===== src/rtl/tlcd_row_engine.sv =====
// Character-LCD row engine: runs the HD44780-style init sequence after power-up
// and refreshes the selected rows from a text buffer snapshotted on START.
module tlcd_row_engine #(
  parameter int COLS       = 16,
  parameter int ROWS       = 2,
  parameter int E_PULSE    = 200,
  parameter int EXEC_TIME  = 1000,
  parameter int CLEAR_TIME = 2000,
  parameter int INIT_DELAY = 20000,
  parameter int CNT_W      = 20
) (
  input  logic                   CLK,
  input  logic                   RESETN,
  input  logic                   START,
  input  logic [ROWS-1:0]        ROW_MASK,
  input  logic                   REINIT,
  input  logic [ROWS*COLS*8-1:0] TEXT,
  output logic                   BUSY,
  output logic                   DONE,
  output logic                   INIT_OK,
  output logic                   TLCD_E,
  output logic                   TLCD_RS,
  output logic                   TLCD_RW,
  output logic [7:0]             TLCD_DATA
);
  localparam int TW = ROWS * COLS * 8;
  localparam int RW = (ROWS > 1) ? $clog2(ROWS) : 1;
  localparam int CW = (COLS > 1) ? $clog2(COLS) : 1;
  localparam logic [CNT_W-1:0] PWRUP_LAST = CNT_W'(INIT_DELAY - 1);
  localparam logic [CNT_W-1:0] E_LEN      = CNT_W'(E_PULSE);
  localparam logic [CNT_W-1:0] EXEC_LAST  = CNT_W'(EXEC_TIME);
  localparam logic [CNT_W-1:0] CLEAR_LAST = CNT_W'(CLEAR_TIME);

  if (COLS < 1 || COLS > 40 || ROWS < 1 || ROWS > 4 || E_PULSE < 1 || INIT_DELAY < 1 ||
      E_PULSE >= EXEC_TIME || EXEC_TIME > CLEAR_TIME ||
      longint'(CLEAR_TIME) >= (longint'(1) << CNT_W) ||
      longint'(INIT_DELAY) >= (longint'(1) << CNT_W)) begin : g_param_check
    $error("tlcd_row_engine: illegal parameter combination");
  end

  typedef enum logic [2:0] {PWRUP, INIT, IDLE, ROW_ADDR, ROW_CHAR, FINISH} state_t;

  state_t           state;
  logic [CNT_W-1:0] cnt;
  logic [2:0]       init_idx;
  logic [RW-1:0]    row;
  logic [CW-1:0]    col;
  logic [TW-1:0]    snap_text;
  logic [ROWS-1:0]  snap_mask;
  logic             run_rows;
  logic             pending;

  state_t           nxt_state;
  logic [2:0]       nxt_idx;
  logic [RW-1:0]    nxt_row;
  logic [CW-1:0]    nxt_col;
  logic [7:0]       nxt_data;
  logic             nxt_rs;
  logic             found;
  logic [RW-1:0]    found_row;
  int               search_from;
  int               char_idx;
  logic [CNT_W-1:0] lim;

  assign TLCD_RW = 1'b0;
  assign lim = (!TLCD_RS && TLCD_DATA == 8'h01) ? CLEAR_LAST : EXEC_LAST;

  // Work out which transaction follows the current one (or the pending dispatch).
  always_comb begin
    search_from = (state == ROW_CHAR) ? int'(row) + 1 : 0;
    found       = 1'b0;
    found_row   = '0;
    for (int r = ROWS - 1; r >= 0; r--) begin
      if (snap_mask[r] && r >= search_from) begin
        found     = 1'b1;
        found_row = RW'(r);
      end
    end

    nxt_state = state;
    nxt_idx   = init_idx;
    nxt_row   = row;
    nxt_col   = col;
    case (state)
      INIT: begin
        if (init_idx != 3'd5) begin
          nxt_idx = init_idx + 3'd1;
        end else if (!run_rows) begin
          nxt_state = IDLE;
        end else if (found) begin
          nxt_state = ROW_ADDR;
          nxt_row   = found_row;
        end else begin
          nxt_state = FINISH;
        end
      end
      ROW_ADDR: begin
        if (!pending) begin
          nxt_state = ROW_CHAR;
          nxt_col   = '0;
        end else if (found) begin
          nxt_row = found_row;
        end else begin
          nxt_state = FINISH;
        end
      end
      ROW_CHAR: begin
        if (int'(col) != COLS - 1) begin
          nxt_col = col + CW'(1);
        end else if (found) begin
          nxt_state = ROW_ADDR;
          nxt_row   = found_row;
        end else begin
          nxt_state = FINISH;
        end
      end
      default: ;
    endcase

    char_idx = ROWS * COLS - 1 - (int'(nxt_row) * COLS + int'(nxt_col));
    nxt_rs   = 1'b0;
    nxt_data = 8'h00;
    case (nxt_state)
      INIT: begin
        case (nxt_idx)
          3'd3:    nxt_data = 8'h0C;
          3'd4:    nxt_data = 8'h06;
          3'd5:    nxt_data = 8'h01;
          default: nxt_data = 8'h38;
        endcase
      end
      ROW_ADDR: begin
        case (int'(nxt_row))
          1:       nxt_data = 8'hC0;
          2:       nxt_data = 8'h94;
          3:       nxt_data = 8'hD4;
          default: nxt_data = 8'h80;
        endcase
      end
      ROW_CHAR: begin
        nxt_rs   = 1'b1;
        nxt_data = 8'(snap_text >> (char_idx * 8));
      end
      default: ;
    endcase
  end

  // cnt indexes the cycle within a transaction: 0 is setup, 1..E_PULSE is E high,
  // and the transaction ends when cnt reaches the exec/clear time.
  always_ff @(posedge CLK or negedge RESETN) begin
    if (!RESETN) begin
      state     <= PWRUP;
      cnt       <= '0;
      init_idx  <= '0;
      row       <= '0;
      col       <= '0;
      snap_text <= '0;
      snap_mask <= '0;
      run_rows  <= 1'b0;
      pending   <= 1'b0;
      BUSY      <= 1'b1;
      DONE      <= 1'b0;
      INIT_OK   <= 1'b0;
      TLCD_E    <= 1'b0;
      TLCD_RS   <= 1'b0;
      TLCD_DATA <= 8'h00;
    end else begin
      DONE <= 1'b0;
      case (state)
        PWRUP: begin
          if (cnt == PWRUP_LAST) begin
            cnt       <= '0;
            state     <= INIT;
            init_idx  <= '0;
            run_rows  <= 1'b0;
            TLCD_RS   <= 1'b0;
            TLCD_DATA <= 8'h38;
          end else begin
            cnt <= cnt + 1'b1;
          end
        end
        IDLE: begin
          if (START) begin
            snap_text <= TEXT;
            snap_mask <= ROW_MASK;
            run_rows  <= 1'b1;
            BUSY      <= 1'b1;
            cnt       <= '0;
            if (REINIT) begin
              state     <= INIT;
              init_idx  <= '0;
              pending   <= 1'b0;
              TLCD_RS   <= 1'b0;
              TLCD_DATA <= 8'h38;
            end else begin
              state   <= ROW_ADDR;
              pending <= 1'b1;
            end
          end
        end
        FINISH: state <= IDLE;
        INIT, ROW_ADDR, ROW_CHAR: begin
          if (pending || cnt == lim) begin
            cnt       <= '0;
            TLCD_E    <= 1'b0;
            pending   <= 1'b0;
            state     <= nxt_state;
            init_idx  <= nxt_idx;
            row       <= nxt_row;
            col       <= nxt_col;
            TLCD_RS   <= nxt_rs;
            TLCD_DATA <= nxt_data;
            if (state == INIT && init_idx == 3'd5) INIT_OK <= 1'b1;
            if (nxt_state == IDLE || nxt_state == FINISH) begin
              BUSY <= 1'b0;
              DONE <= (nxt_state == FINISH);
            end
          end else begin
            cnt    <= cnt + 1'b1;
            TLCD_E <= (cnt < E_LEN);
          end
        end
        default: state <= PWRUP;
      endcase
    end
  end

endmodule


===== config.mk =====
export PLATFORM = ihp-sg13g2
export DESIGN_NAME = tlcd_row_engine
export DESIGN_NICKNAME = d
export VERILOG_FILES = /design/src/rtl/tlcd_row_engine.sv
export SDC_FILE = /design/constraint.sdc
export NUM_CORES = 1
export LEC_CHECK = 0
export BUFFER_PORTS_ARGS = -buffer_cell sg13g2_buf_2
export CAP_MARGIN = 20
export CORE_MARGIN = 20
export CORE_UTILIZATION = 60
export CTS_CLUSTER_SIZE = 5
export DETAILED_ROUTE_END_ITERATION = 6
export GPL_TIMING_DRIVEN = 0
export PLACE_DENSITY = 0.86
export SLEW_MARGIN = 20
export SYNTH_ARGS = -nofsm -noshare
export SYNTH_HDL_FRONTEND = slang
export SYNTH_SLANG_ARGS = --single-unit

===== constraint.sdc =====
create_clock -name CLK -period 3.2 [get_ports CLK]
set_input_delay 0.96 -clock CLK [delete_from_list [all_inputs] [get_ports CLK]]
set_output_delay 0.96 -clock CLK [all_outputs]
set_load 0.05 [all_outputs]

==> summary.md, run 1 <==
| Metric | Value |
|---|---|
| Failing checks | max-fanout violations |
| Setup crit end kind | flop |
| Final Net Count | 2093 |
| Metal3 WL | 35500 µm |
| Metal4 WL | 10800 µm |
| Post-CTS Setup Bufs | 0 |
| Synthesis Warnings | 1 |
| Antenna diode count | 0 |
| Clk root buf | buf_8 |
| Worst slew pin tran | 0.592 ns |
| PwrDens | 297 nW/µm² |
| Row count | 56 |
| Worst Path Buf+Inv | 9 |
| Sequential fraction of the synthesis area | 53.2% |
| Worst hold slack | 0.285 ns |
| Hold_buf cts | 0 |
| Vias per cell | 7.72 |
| Critical Path, Cell by Cell | buf_4 > buf_1 > inv_2 > buf_1 > or4_1 > o21ai_1 > buf_4 > buf_4 > buf_2 > buf_2 > buf_2 > mux2_1 > a221oi_1 > a21oi_1 > a21o_1 |
| Routed vias | 14.2k |
| Max Slew Vio Count | 0 |
| Most frequent cells in the layout | mux2_1, buf_2, dfrbpq_1 |
| RSZ-0062 raised after global routing | false |
| Fmax | 325 MHz |
| Post-layout util | 77.0% |
| Crit-path leading delay family | buffers and inverters |
| Required @ worst endpoint | 3.47 ns |
| 1st-iter DRT viols | 1517 |
| Most common cell after layout, fill and taps aside | mux2_1 |
| Core area | 45600 µm² |
| Skew final | 0.00796 ns |
| Hpwl dp | 62200 µm |
| Slowest Stage Delay on Critical Path | 0.37 ns |
| Num Clock Sinks | 304 |
| Initial antenna violation count | 0 |
| All-layer global routing usage | 16.8% |
| Pins over their fanout limit | 1 |
| Slew HR | 76.4% |
| CTS tree | done |
| H-tree depth | 4 |
| LEAKAGE | 0.988 µW |
| Hold Fails Final Rpt | 0 |
| Maximum vdd drop | 5410 µV |
| Netlist Area Pre-Place | 28000 µm² |
| Seq cells post-synth | 304 |
| Area delta synth->final | 25.5% |
| Syn Inst Count | 1343 |
| First-pass DRT Iterations | 5 |
| Critical Path Slowest Stage Cell | a221oi_1 |
| Vias in the first global route | 13.8k |
| Overall Power | 10400 µW |
| Metal2 Wirelength | 38600 µm |
| CP arrival | 3.35 ns |
| Aggregate routed wire length | 85100 µm |
| GPL Wtd Cong | 0.609 |
| Antenna Violating Nets Remaining | 0 |
| Number of CTS-inserted buffers | 78 |
| Largest net degree at the start of global routing | 17 |
| Die area | 65500 µm² |
| Total Neg Setup Slack | 0 ns |
| # Taps | 0 |
| Synth cell types | 38 |
| IO buf count | 274 |
| Worst skew pair latency | 0.39 ns |
| Routed WL per cell | 46.4 µm |
| Reg clk slew, reported paths | 0.02 ns |
| # fillers | 1561 |
| Residual DRC | 0 |
| Synthesized net count | 1605 |
| Maximum root-to-sink buffer count | 3 |
| Max_cap viols | 0 |
| Die H | 256 µm |
| # IOs | 276 |
| Reg-to-reg slack, setup | 0.12 ns |
| Final period util | 96.2% |
| Initial core utilization | 61.3% |
| CP Class | flop to flop |
| Share of cells above drive strength 1 | 23.1% |
| Critical path startpoint category | flop |
| Worst min path class | flop to flop |
| Die extent in x | 256 µm |
| Status | complete, but fails checks |
| Synth Area per Inst | 20.8 µm² |
| Crit path max fanout | 8 |
| GRT overflow | 0 |
| Setup-failing EPs final | 0 |
| Min Tclk post-route | 3.08 ns |
| Global-route wire length before repair | 121000 µm |
## stage by stage
stage	std cells	instance area (µm²)	setup WS, ns
finish	1833	35100	0.121
global route	1833	35100	0.0202
CTS	1833	35100	0.112
detailed placement	1751	31400	-0.127
global placement	1617	30500	-1.48
floorplan	1343	28000	1.24
## sequential cells by signal, indices dropped and copies added, names as in the netlist, 2 cells and up
name,cells
TLCD_DATA,8
cnt,20
col,4
init_idx,3
snap_mask,2
snap_text,256
state,3
## kinds of logic after synthesis
family | Yosys count | synth area share [%]
AND/OR/NAND/NOR | 374 | 12.3
multiplexers | 359 | 23.8
AO/OA/AOI/OAI | 159 | 5.92
buffers and inverters | 132 | 4.07
flip-flops | 304 | 53.2
other | 1 | 0.0259
XOR/XNOR | 14 | 0.726
## synth_stat cells (all sizes together)
cell | number | share of area (%)
mux2 | 352 | 23
a21o | 8 | 0.36
nand3b | 6 | 0.27
and2 | 16 | 0.52
tielo | 1 | 0.026
mux4 | 7 | 0.95
nand2 | 78 | 2.0
and4 | 11 | 0.57
nor3 | 49 | 1.7
xnor2 | 8 | 0.41
a21oi | 31 | 1.0
nor4 | 21 | 0.89
nor2b | 12 | 0.40
dfrbpq | 304 | 53
a22oi | 34 | 1.3
nand2b | 13 | 0.42
and3 | 7 | 0.32
or2 | 6 | 0.19
nand3 | 50 | 1.6
or3 | 4 | 0.18
or4 | 7 | 0.36
o21ai | 64 | 2.1
buf | 109 | 3.6
nor2 | 73 | 2.0
nand4 | 21 | 0.82
a221oi | 22 | 1.1
inv | 23 | 0.45
xor2 | 6 | 0.31
## worst paths after layout
check                                      from                   endpoint  depth (start not counted)
max                        state[2]$_DFFE_PN0P_   TLCD_DATA[7]$_DFFE_PN0P_                         15
min                          TLCD_E$_DFFE_PN0P_         TLCD_E$_DFFE_PN0P_                          2
max reg2reg                state[2]$_DFFE_PN0P_   TLCD_DATA[7]$_DFFE_PN0P_                         15
min reg2reg                  TLCD_E$_DFFE_PN0P_         TLCD_E$_DFFE_PN0P_                          2
max in group asynchronous                RESETN           BUSY$_DFFE_PN1P_                          6
min in group asynchronous                RESETN  snap_text[64]$_DFFE_PN0P_                          3
## routing by layer
layer,GRT usage [%],vias to the layer above,part of all wire [%]
Metal1,-,6103,-
Metal2,40.8,6798,45
Metal3,25.1,1208,42
Metal4,3.54,43,13
Metal5,0,-,0.32
## worst register-to-register path, stage delays in order, from the launching register on
cell,delay [ns]
dfrbpq_1,0.21
buf_4,0.12
buf_1,0.19
inv_2,0.07
buf_1,0.17
or4_1,0.24
o21ai_1,0.09
buf_4,0.20
buf_4,0.13
buf_2,0.19
buf_2,0.19
buf_2,0.24
mux2_1,0.22
a221oi_1,0.37
a21oi_1,0.17
a21o_1,0.14
## timing repair
action,4_1_cts,5_1_grt
gates resized for setup,4,2
setup endpoints to repair,4,2
pin swaps,0,1
endpoints found under the hold margin,0,0
## power by group
| part | switching [µW] | internal [µW] |
|---|---|---|
| registers | 0 | 5110 |
| clock network | 1470 | 3640 |
| logic | 110 | 90.5 |
## layout make-up
type                            instances  area, µm²  share of cell area, %
Buffer                                109       1010                   2.88
Tie cell                                1       7.26                 0.0207
Clock inverter                          1       5.44                 0.0155
Inverter                               23        127                  0.362
Clock buffer                           81       3650                   10.4
Multi-Input combinational cell        906      11900                   34.0
Timing Repair Buffer                  408       3470                   9.89
Sequential cell                       304      14900                   42.4
Note: power is estimated with default switching activity, not from simulation.
==> run 2, diff against run 1 <==
ABC_AREA = 1   (was not set)
==> summary.md, run 2 <==
| Metric | Value |
|---|---|
| Dominant cell by count in the synthesized netlist | nand3_1 |
| Worst slew pin tran | 0.336 ns |
| Synthesis Warnings | 1 |
| Skew final | 0.0210 ns |
| Worst Path Buf+Inv | 8 |
| # Taps | 0 |
| Final WS setup | 0.722 ns |
| Vias in the first global route | 15.7k |
| Sequential fraction of the synthesis area | 52.2% |
| Slowest Stage Delay on Critical Path | 0.27 ns |
| Syn Inst Count | 1823 |
| Critical Path Slowest Stage Cell | o21ai_1 |
| Area leader, netlist | dfrbpq_1 |
| PwrDens | 462 nW/µm² |
| First-pass DRT Iterations | 5 |
| Crit-path most repeated cell | nand3_1 |
| Fmax | 403 MHz |
| Largest net degree at the start of global routing | 17 |
| LEAKAGE | 0.967 µW |
| Max_cap viols | 0 |
| Global-route wire length before repair | 123000 µm |
| GPL Wtd Cong | 0.593 |
| Slew HR | 86.6% |
| IO buf count | 274 |
| Vias per cell | 6.80 |
| Required @ worst endpoint | 3.48 ns |
| Crit-path leading delay family | buffers and inverters |
| All-layer global routing usage | 16.5% |
| Placed instance area | 32200 µm² |
| Overall Power | 16600 µW |
| Share of the synthesized area in the top cell type | 52.2% |
| Maximum root-to-sink buffer count | 3 |
| Max reg flops | 256 |
| Num Clock Sinks | 304 |
| Synth Area per Inst | 15.7 µm² |
| Biggest regs | snap_text: 256 flops, cnt: 20 flops, TLCD_DATA: 8 flops |
| Failing checks | max-fanout violations |
| Max Slew Vio Count | 0 |
| GRT overflow | 0 |
| Core area | 46100 µm² |
| Antenna diode count | 0 |
| # IOs | 276 |
| Worst hold slack | 0.293 ns |
| Critical Path, Cell by Cell | inv_4 > nor2_2 > nand3_1 > buf_2 > nand3_1 > buf_4 > nand2_2 > buf_8 > buf_16 > buf_1 > buf_8 > buf_1 > o21ai_1 > nand2_1 > nand3_1 > nand3_1 > nand3_1 > nand3_1 > a21oi_1 |
| Clk root buf | buf_8 |
| Share of cells above drive strength 1 | 19.2% |
| Routed vias | 15.9k |
| Initial core utilization | 61.9% |
| Aggregate routed wire length | 84100 µm |
| Seq pwr share | 45.5% |
| Ys flop type | dfrbpq_1 |
| Area delta synth->final | 25.7% |
| Synthesized net count | 2085 |
| Post-layout util | 77.8% |
| Hpwl dp | 64600 µm |
| Setup-failing EPs final | 0 |
| Internal Power | 12300 µW |
| Die H | 258 µm |
| Switching pwr | 4230 µW |
| Initial antenna violation count | 0 |
| Worst min path class | flop to flop |
| H-tree depth | 4 |
| Main area contributors after synthesis | dfrbpq_1, nand3_1, a21oi_1, mux2_1, nor2_1 |
| Routed WL per cell | 35.9 µm |
| CP arrival | 2.76 ns |
| Sw Ratio | 25.5% |
| Crit path max fanout | 8 |
| Residual DRC | 0 |
| Largest reg by FF count | snap_text |
| Clk pwr share | 30.8% |
| Worst slack at placement | 0.453 ns |
| Row count | 56 |
| Reg clk slew, reported paths | 0.02 ns |
| Hold_buf cts | 0 |
| CP Class | flop to flop |
| Status | complete, but fails checks |
| Most common cell after layout, fill and taps aside | nand3_1 |
| # resized after CTS | 0 |
| CTS tree | done |
| Antenna Violating Nets Remaining | 0 |
| Setup crit end kind | flop |
| Die extent in x | 258 µm |
| Gate power share | 23.7% |
| Netlist Area Pre-Place | 28500 µm² |
| Number of CTS-inserted buffers | 78 |
| Hold Fails Final Rpt | 0 |
| Maximum vdd drop | 6820 µV |
| Min Tclk post-route | 2.48 ns |
| Final Net Count | 2603 |
| Post-CTS Setup Bufs | 0 |
| Design area | 35900 µm² |
| Commonest cells in the netlist | nand3_1, dfrbpq_1, nor2_1 |
| Worst skew pair latency | 0.40 ns |
| Seq cells post-synth | 304 |
| Critical path startpoint category | flop |
| RSZ-0062 raised after global routing | false |
| Die area | 66600 µm² |
| Synth cell types | 34 |
| 1st-iter DRT viols | 1661 |
| Final period util | 77.4% |
| # fillers | 1748 |
| Pins over their fanout limit | 1 |
| Most frequent cells in the layout | nand3_1, dfrbpq_1, buf_2 |
[run 2: changes by cell type after synthesis, sizes merged, moves of 31 or more]
| cell | delta |
|---|---|
| a22oi | -31 |
| mux2 | -259 |
| nand2b | +40 |
| nand3 | +286 |
| nor2 | +146 |
| nor3 | -37 |
| inv | +195 |
| nand2 | +109 |
| a21oi | +160 |
[run 2: path summary, 6_finish.rpt]
path / from / endpoint / slack, ns / cells after the start
min in group asynchronous: RESETN / snap_text[79]$_DFFE_PN0P_ / 1.11 / 3
min: snap_text[58]$_DFFE_PN0P_ / snap_text[58]$_DFFE_PN0P_ / 0.29 / 2
max in group asynchronous: RESETN / snap_text[156]$_DFFE_PN0P_ / 1.10 / 7
max reg2reg: state[0]$_DFFE_PN0P_ / TLCD_DATA[5]$_DFFE_PN0P_ / 0.72 / 19
max: state[0]$_DFFE_PN0P_ / TLCD_DATA[5]$_DFFE_PN0P_ / 0.72 / 19
min reg2reg: snap_text[58]$_DFFE_PN0P_ / snap_text[58]$_DFFE_PN0P_ / 0.29 / 2
[run 2: power by group through the flow]
stage / clock (µW) / sequential (µW) / combinational [µW]
floorplan: 0 / 7470 / 2420
global placement: 0 / 7550 / 3390
detailed placement: 0 / 7540 / 3680
CTS: 5070 / 7530 / 3790
global route: 5230 / 7620 / 4200
finish: 5100 / 7540 / 3920
[run 2: cell type report]
class	instances	area (µm²)	share of cell area, %
clock buffer	81	3650	10.2
clock inverter	1	5.44	0.0152
sequential	304	14900	41.5
buffer	122	1380	3.83
tie	1	7.26	0.0202
multi-input combinational	1178	11000	30.8
inverter	218	1230	3.44
timing repair buffer	438	3680	10.2
[run 2: kinds of logic after synthesis]
kind of cell,Yosys count,synth area share [%]
AO/OA/AOI/OAI,231,7.42
XOR/XNOR,4,0.203
AND/OR/NAND/NOR,850,25.1
other,1,0.0254
multiplexers,93,5.91
flip-flops,304,52.2
buffers and inverters,340,9.14
[run 2: per-layer routing]
metal | global-route usage, % | vias to the layer above | wire length, µm
Metal1 | - | 7292 | -
Metal5 | 0.0470 | - | 544
Metal3 | 25.7 | 1164 | 36600
Metal4 | 2.79 | 60 | 8990
Metal2 | 39.0 | 7408 | 37900
[run 2: worst register-to-register path: stages (launching register included)]
cell	delay, ns
dfrbpq_1	0.22
inv_4	0.06
nor2_2	0.08
nand3_1	0.10
buf_2	0.12
nand3_1	0.05
buf_4	0.12
nand2_2	0.06
buf_8	0.10
buf_16	0.08
buf_1	0.20
buf_8	0.14
buf_1	0.18
o21ai_1	0.27
nand2_1	0.10
nand3_1	0.06
nand3_1	0.13
nand3_1	0.08
nand3_1	0.13
a21oi_1	0.09
[run 2: metrics by stage]
stage | cells | TNS (ns)
after floorplan | 1823 | 0
after global placement | 2097 | -453.55
after detailed placement | 2257 | 0
after CTS | 2339 | 0
after global routing | 2343 | 0
final | 2343 | 0
==> run 3, diff against run 2 <==
CORE_UTILIZATION = 57   (was 60)
PLACE_DENSITY = 0.82   (was 0.86)
clock period = 2.55 ns   (was 3.2 ns; I/O delays follow)
==> summary.md, run 3 (synthesis gave the netlist of run 2 again) <==
| Metric | Value |
|---|---|
| Die H | 264 µm |
| Initial antenna violation count | 0 |
| Num Clock Sinks | 304 |
| Required @ worst endpoint | 2.81 ns |
| Min Tclk post-route | 2.41 ns |
| Worst slack at placement | -0.00590 ns |
| Residual DRC | 0 |
| IO buf count | 274 |
| Hpwl dp | 64000 µm |
| Worst skew pair latency | 0.39 ns |
| Slowest Stage Delay on Critical Path | 0.25 ns |
| LEAKAGE | 1.13 µW |
| Core area | 48900 µm² |
| Status | complete, but fails checks |
| Aggregate routed wire length | 80000 µm |
| CP Class | flop to flop |
| Final period util | 94.4% |
| Biggest regs | snap_text: 256 flops, cnt: 20 flops, TLCD_DATA: 8 flops |
| CTS tree | done |
| Worst Hold Launch | snap_text[192]$_DFFE_PN0P_ |
| Hold Fails Final Rpt | 0 |
| Maximum root-to-sink buffer count | 3 |
| Clk root buf | buf_8 |
| Worst Setup SP | state[1]$_DFFE_PN0P_ |
| Critical Path Slowest Stage Cell | buf_1 |
| Number of CTS-inserted buffers | 78 |
| Routed vias | 15.3k |
| Skew final | 0.00590 ns |
| # Taps | 0 |
| Worst hold slack | 0.292 ns |
| Total Neg Setup Slack | 0 ns |
| Routed WL per cell | 34.1 µm |
| Vias in the first global route | 15.4k |
| CP arrival | 2.67 ns |
| Post-CTS Setup Bufs | 0 |
| RSZ-0062 raised after global routing | false |
| Critical Path, Cell by Cell | buf_8 > inv_4 > nand3_1 > buf_4 > nor2_1 > nand2_1 > buf_4 > nand2_2 > buf_8 > buf_16 > buf_2 > buf_4 > buf_1 > nand2_1 > nand3_1 > nand3_1 > nand3_1 > nand3_1 > nand3_1 > a21oi_1 |
| Die extent in x | 264 µm |
| Area delta synth->final | 25.7% |
| First-pass DRT Iterations | 5 |
| Global-route wire length before repair | 116000 µm |
| Fmax | 415 MHz |
| Critical path startpoint category | flop |
| Most common cell after layout, fill and taps aside | nand3_1 |
| Setup-failing EPs final | 0 |
| PwrDens | 574 nW/µm² |
| Vias per cell | 6.54 |
| Slew HR | 85.8% |
| Antenna Violating Nets Remaining | 0 |
| Most frequent cells in the layout | nand3_1, dfrbpq_1, buf_2 |
| Reg clk slew, reported paths | 0.02 ns |
| Max_cap viols | 0 |
| Die area | 69600 µm² |
| GRT overflow | 0 |
| Initial core utilization | 58.3% |
| # fillers | 2055 |
| Largest net degree at the start of global routing | 17 |
| Worst slew pin tran | 0.356 ns |
| Maximum vdd drop | 10800 µV |
| Row count | 58 |
| Largest reg by FF count | snap_text |
| Final WS setup | 0.143 ns |
| All-layer global routing usage | 14.9% |
| Pins over their fanout limit | 1 |
| GPL Wtd Cong | 0.587 |
| # IOs | 276 |
| Setup crit end kind | flop |
| Antenna diode count | 0 |
| H-tree depth | 4 |
| Crit path max fanout | 8 |
| Worst min path class | flop to flop |
| Max Slew Vio Count | 0 |
| Crit-path most repeated cell | nand3_1 |
| Share of cells above drive strength 1 | 19.3% |
| Final Net Count | 2603 |
| Reg2reg start | state[1]$_DFFE_PN0P_ |
| Failing checks | max-fanout violations |
| Max reg flops | 256 |
| 1st-iter DRT viols | 1242 |
==> run 3: stage by stage <==
stage,cell area (µm²),util (%),total power [µW],instances
4_1_cts,35900,73.3,20500,2341
3_5_place_dp,32200,65.8,14000,2259
2_1_floorplan,28500,-,12400,1823
6_report,35900,73.3,20600,2343
5_1_grt,35900,73.3,21300,2343
3_3_place_gp,31000,63.4,13700,2097
==> run 3: cell type report <==
class | instances | area, µm² | area share, %
multi-input combinational | 1178 | 11000 | 30.8
clock inverter | 1 | 5.44 | 0.0152
inverter | 218 | 1230 | 3.44
timing repair buffer | 438 | 3680 | 10.3
sequential | 304 | 14900 | 41.5
clock buffer | 81 | 3650 | 10.2
buffer | 122 | 1380 | 3.83
tie | 1 | 7.26 | 0.0202
==> run 3: final timing paths <==
kind | to | slack, ns | cells past startpoint
setup / recovery | TLCD_DATA[2]$_DFFE_PN0P_ | 0.14 | 20
hold / removal | snap_text[192]$_DFFE_PN0P_ | 0.29 | 2
setup reg to reg | TLCD_DATA[2]$_DFFE_PN0P_ | 0.14 | 20
hold reg to reg | snap_text[192]$_DFFE_PN0P_ | 0.29 | 2
max in group asynchronous | snap_text[214]$_DFFE_PN0P_ | 0.75 | 6
min in group asynchronous | cnt[5]$_DFFE_PN0P_ | 1.03 | 3
==> run 3: metal layers <==
layer / global-route usage [%] / wire (µm) / part of all wire, % / up-vias
Metal1: - / - / - / 7281
Metal2: 34.7 / 36900 / 46 / 7146
Metal3: 24.1 / 36100 / 45 / 835
Metal4: 1.97 / 6640 / 8.3 / 51
Metal5: 0.114 / 412 / 0.51 / -
==> run 3: repair_timing <==
action	4_1_cts	5_1_grt
hold buffers	0	0
resized for setup	0	3
endpoints found under the setup margin	0	7
==> run 3: report_power, final <==
part / switching, µW / internal, µW
Combinational: 2820 / 1980
Sequential: 506 / 8930
Clock: 1800 / 4570
==> run 3: critical path: cells and delay by family, from the launching register on <==
family | cells | cell delay, ns
and+or+nand+nor | 10 | 0.94
AOI/OAI and AO/OA | 1 | 0.07
DFF | 1 | 0.18
buffers and inverters | 9 | 1.10
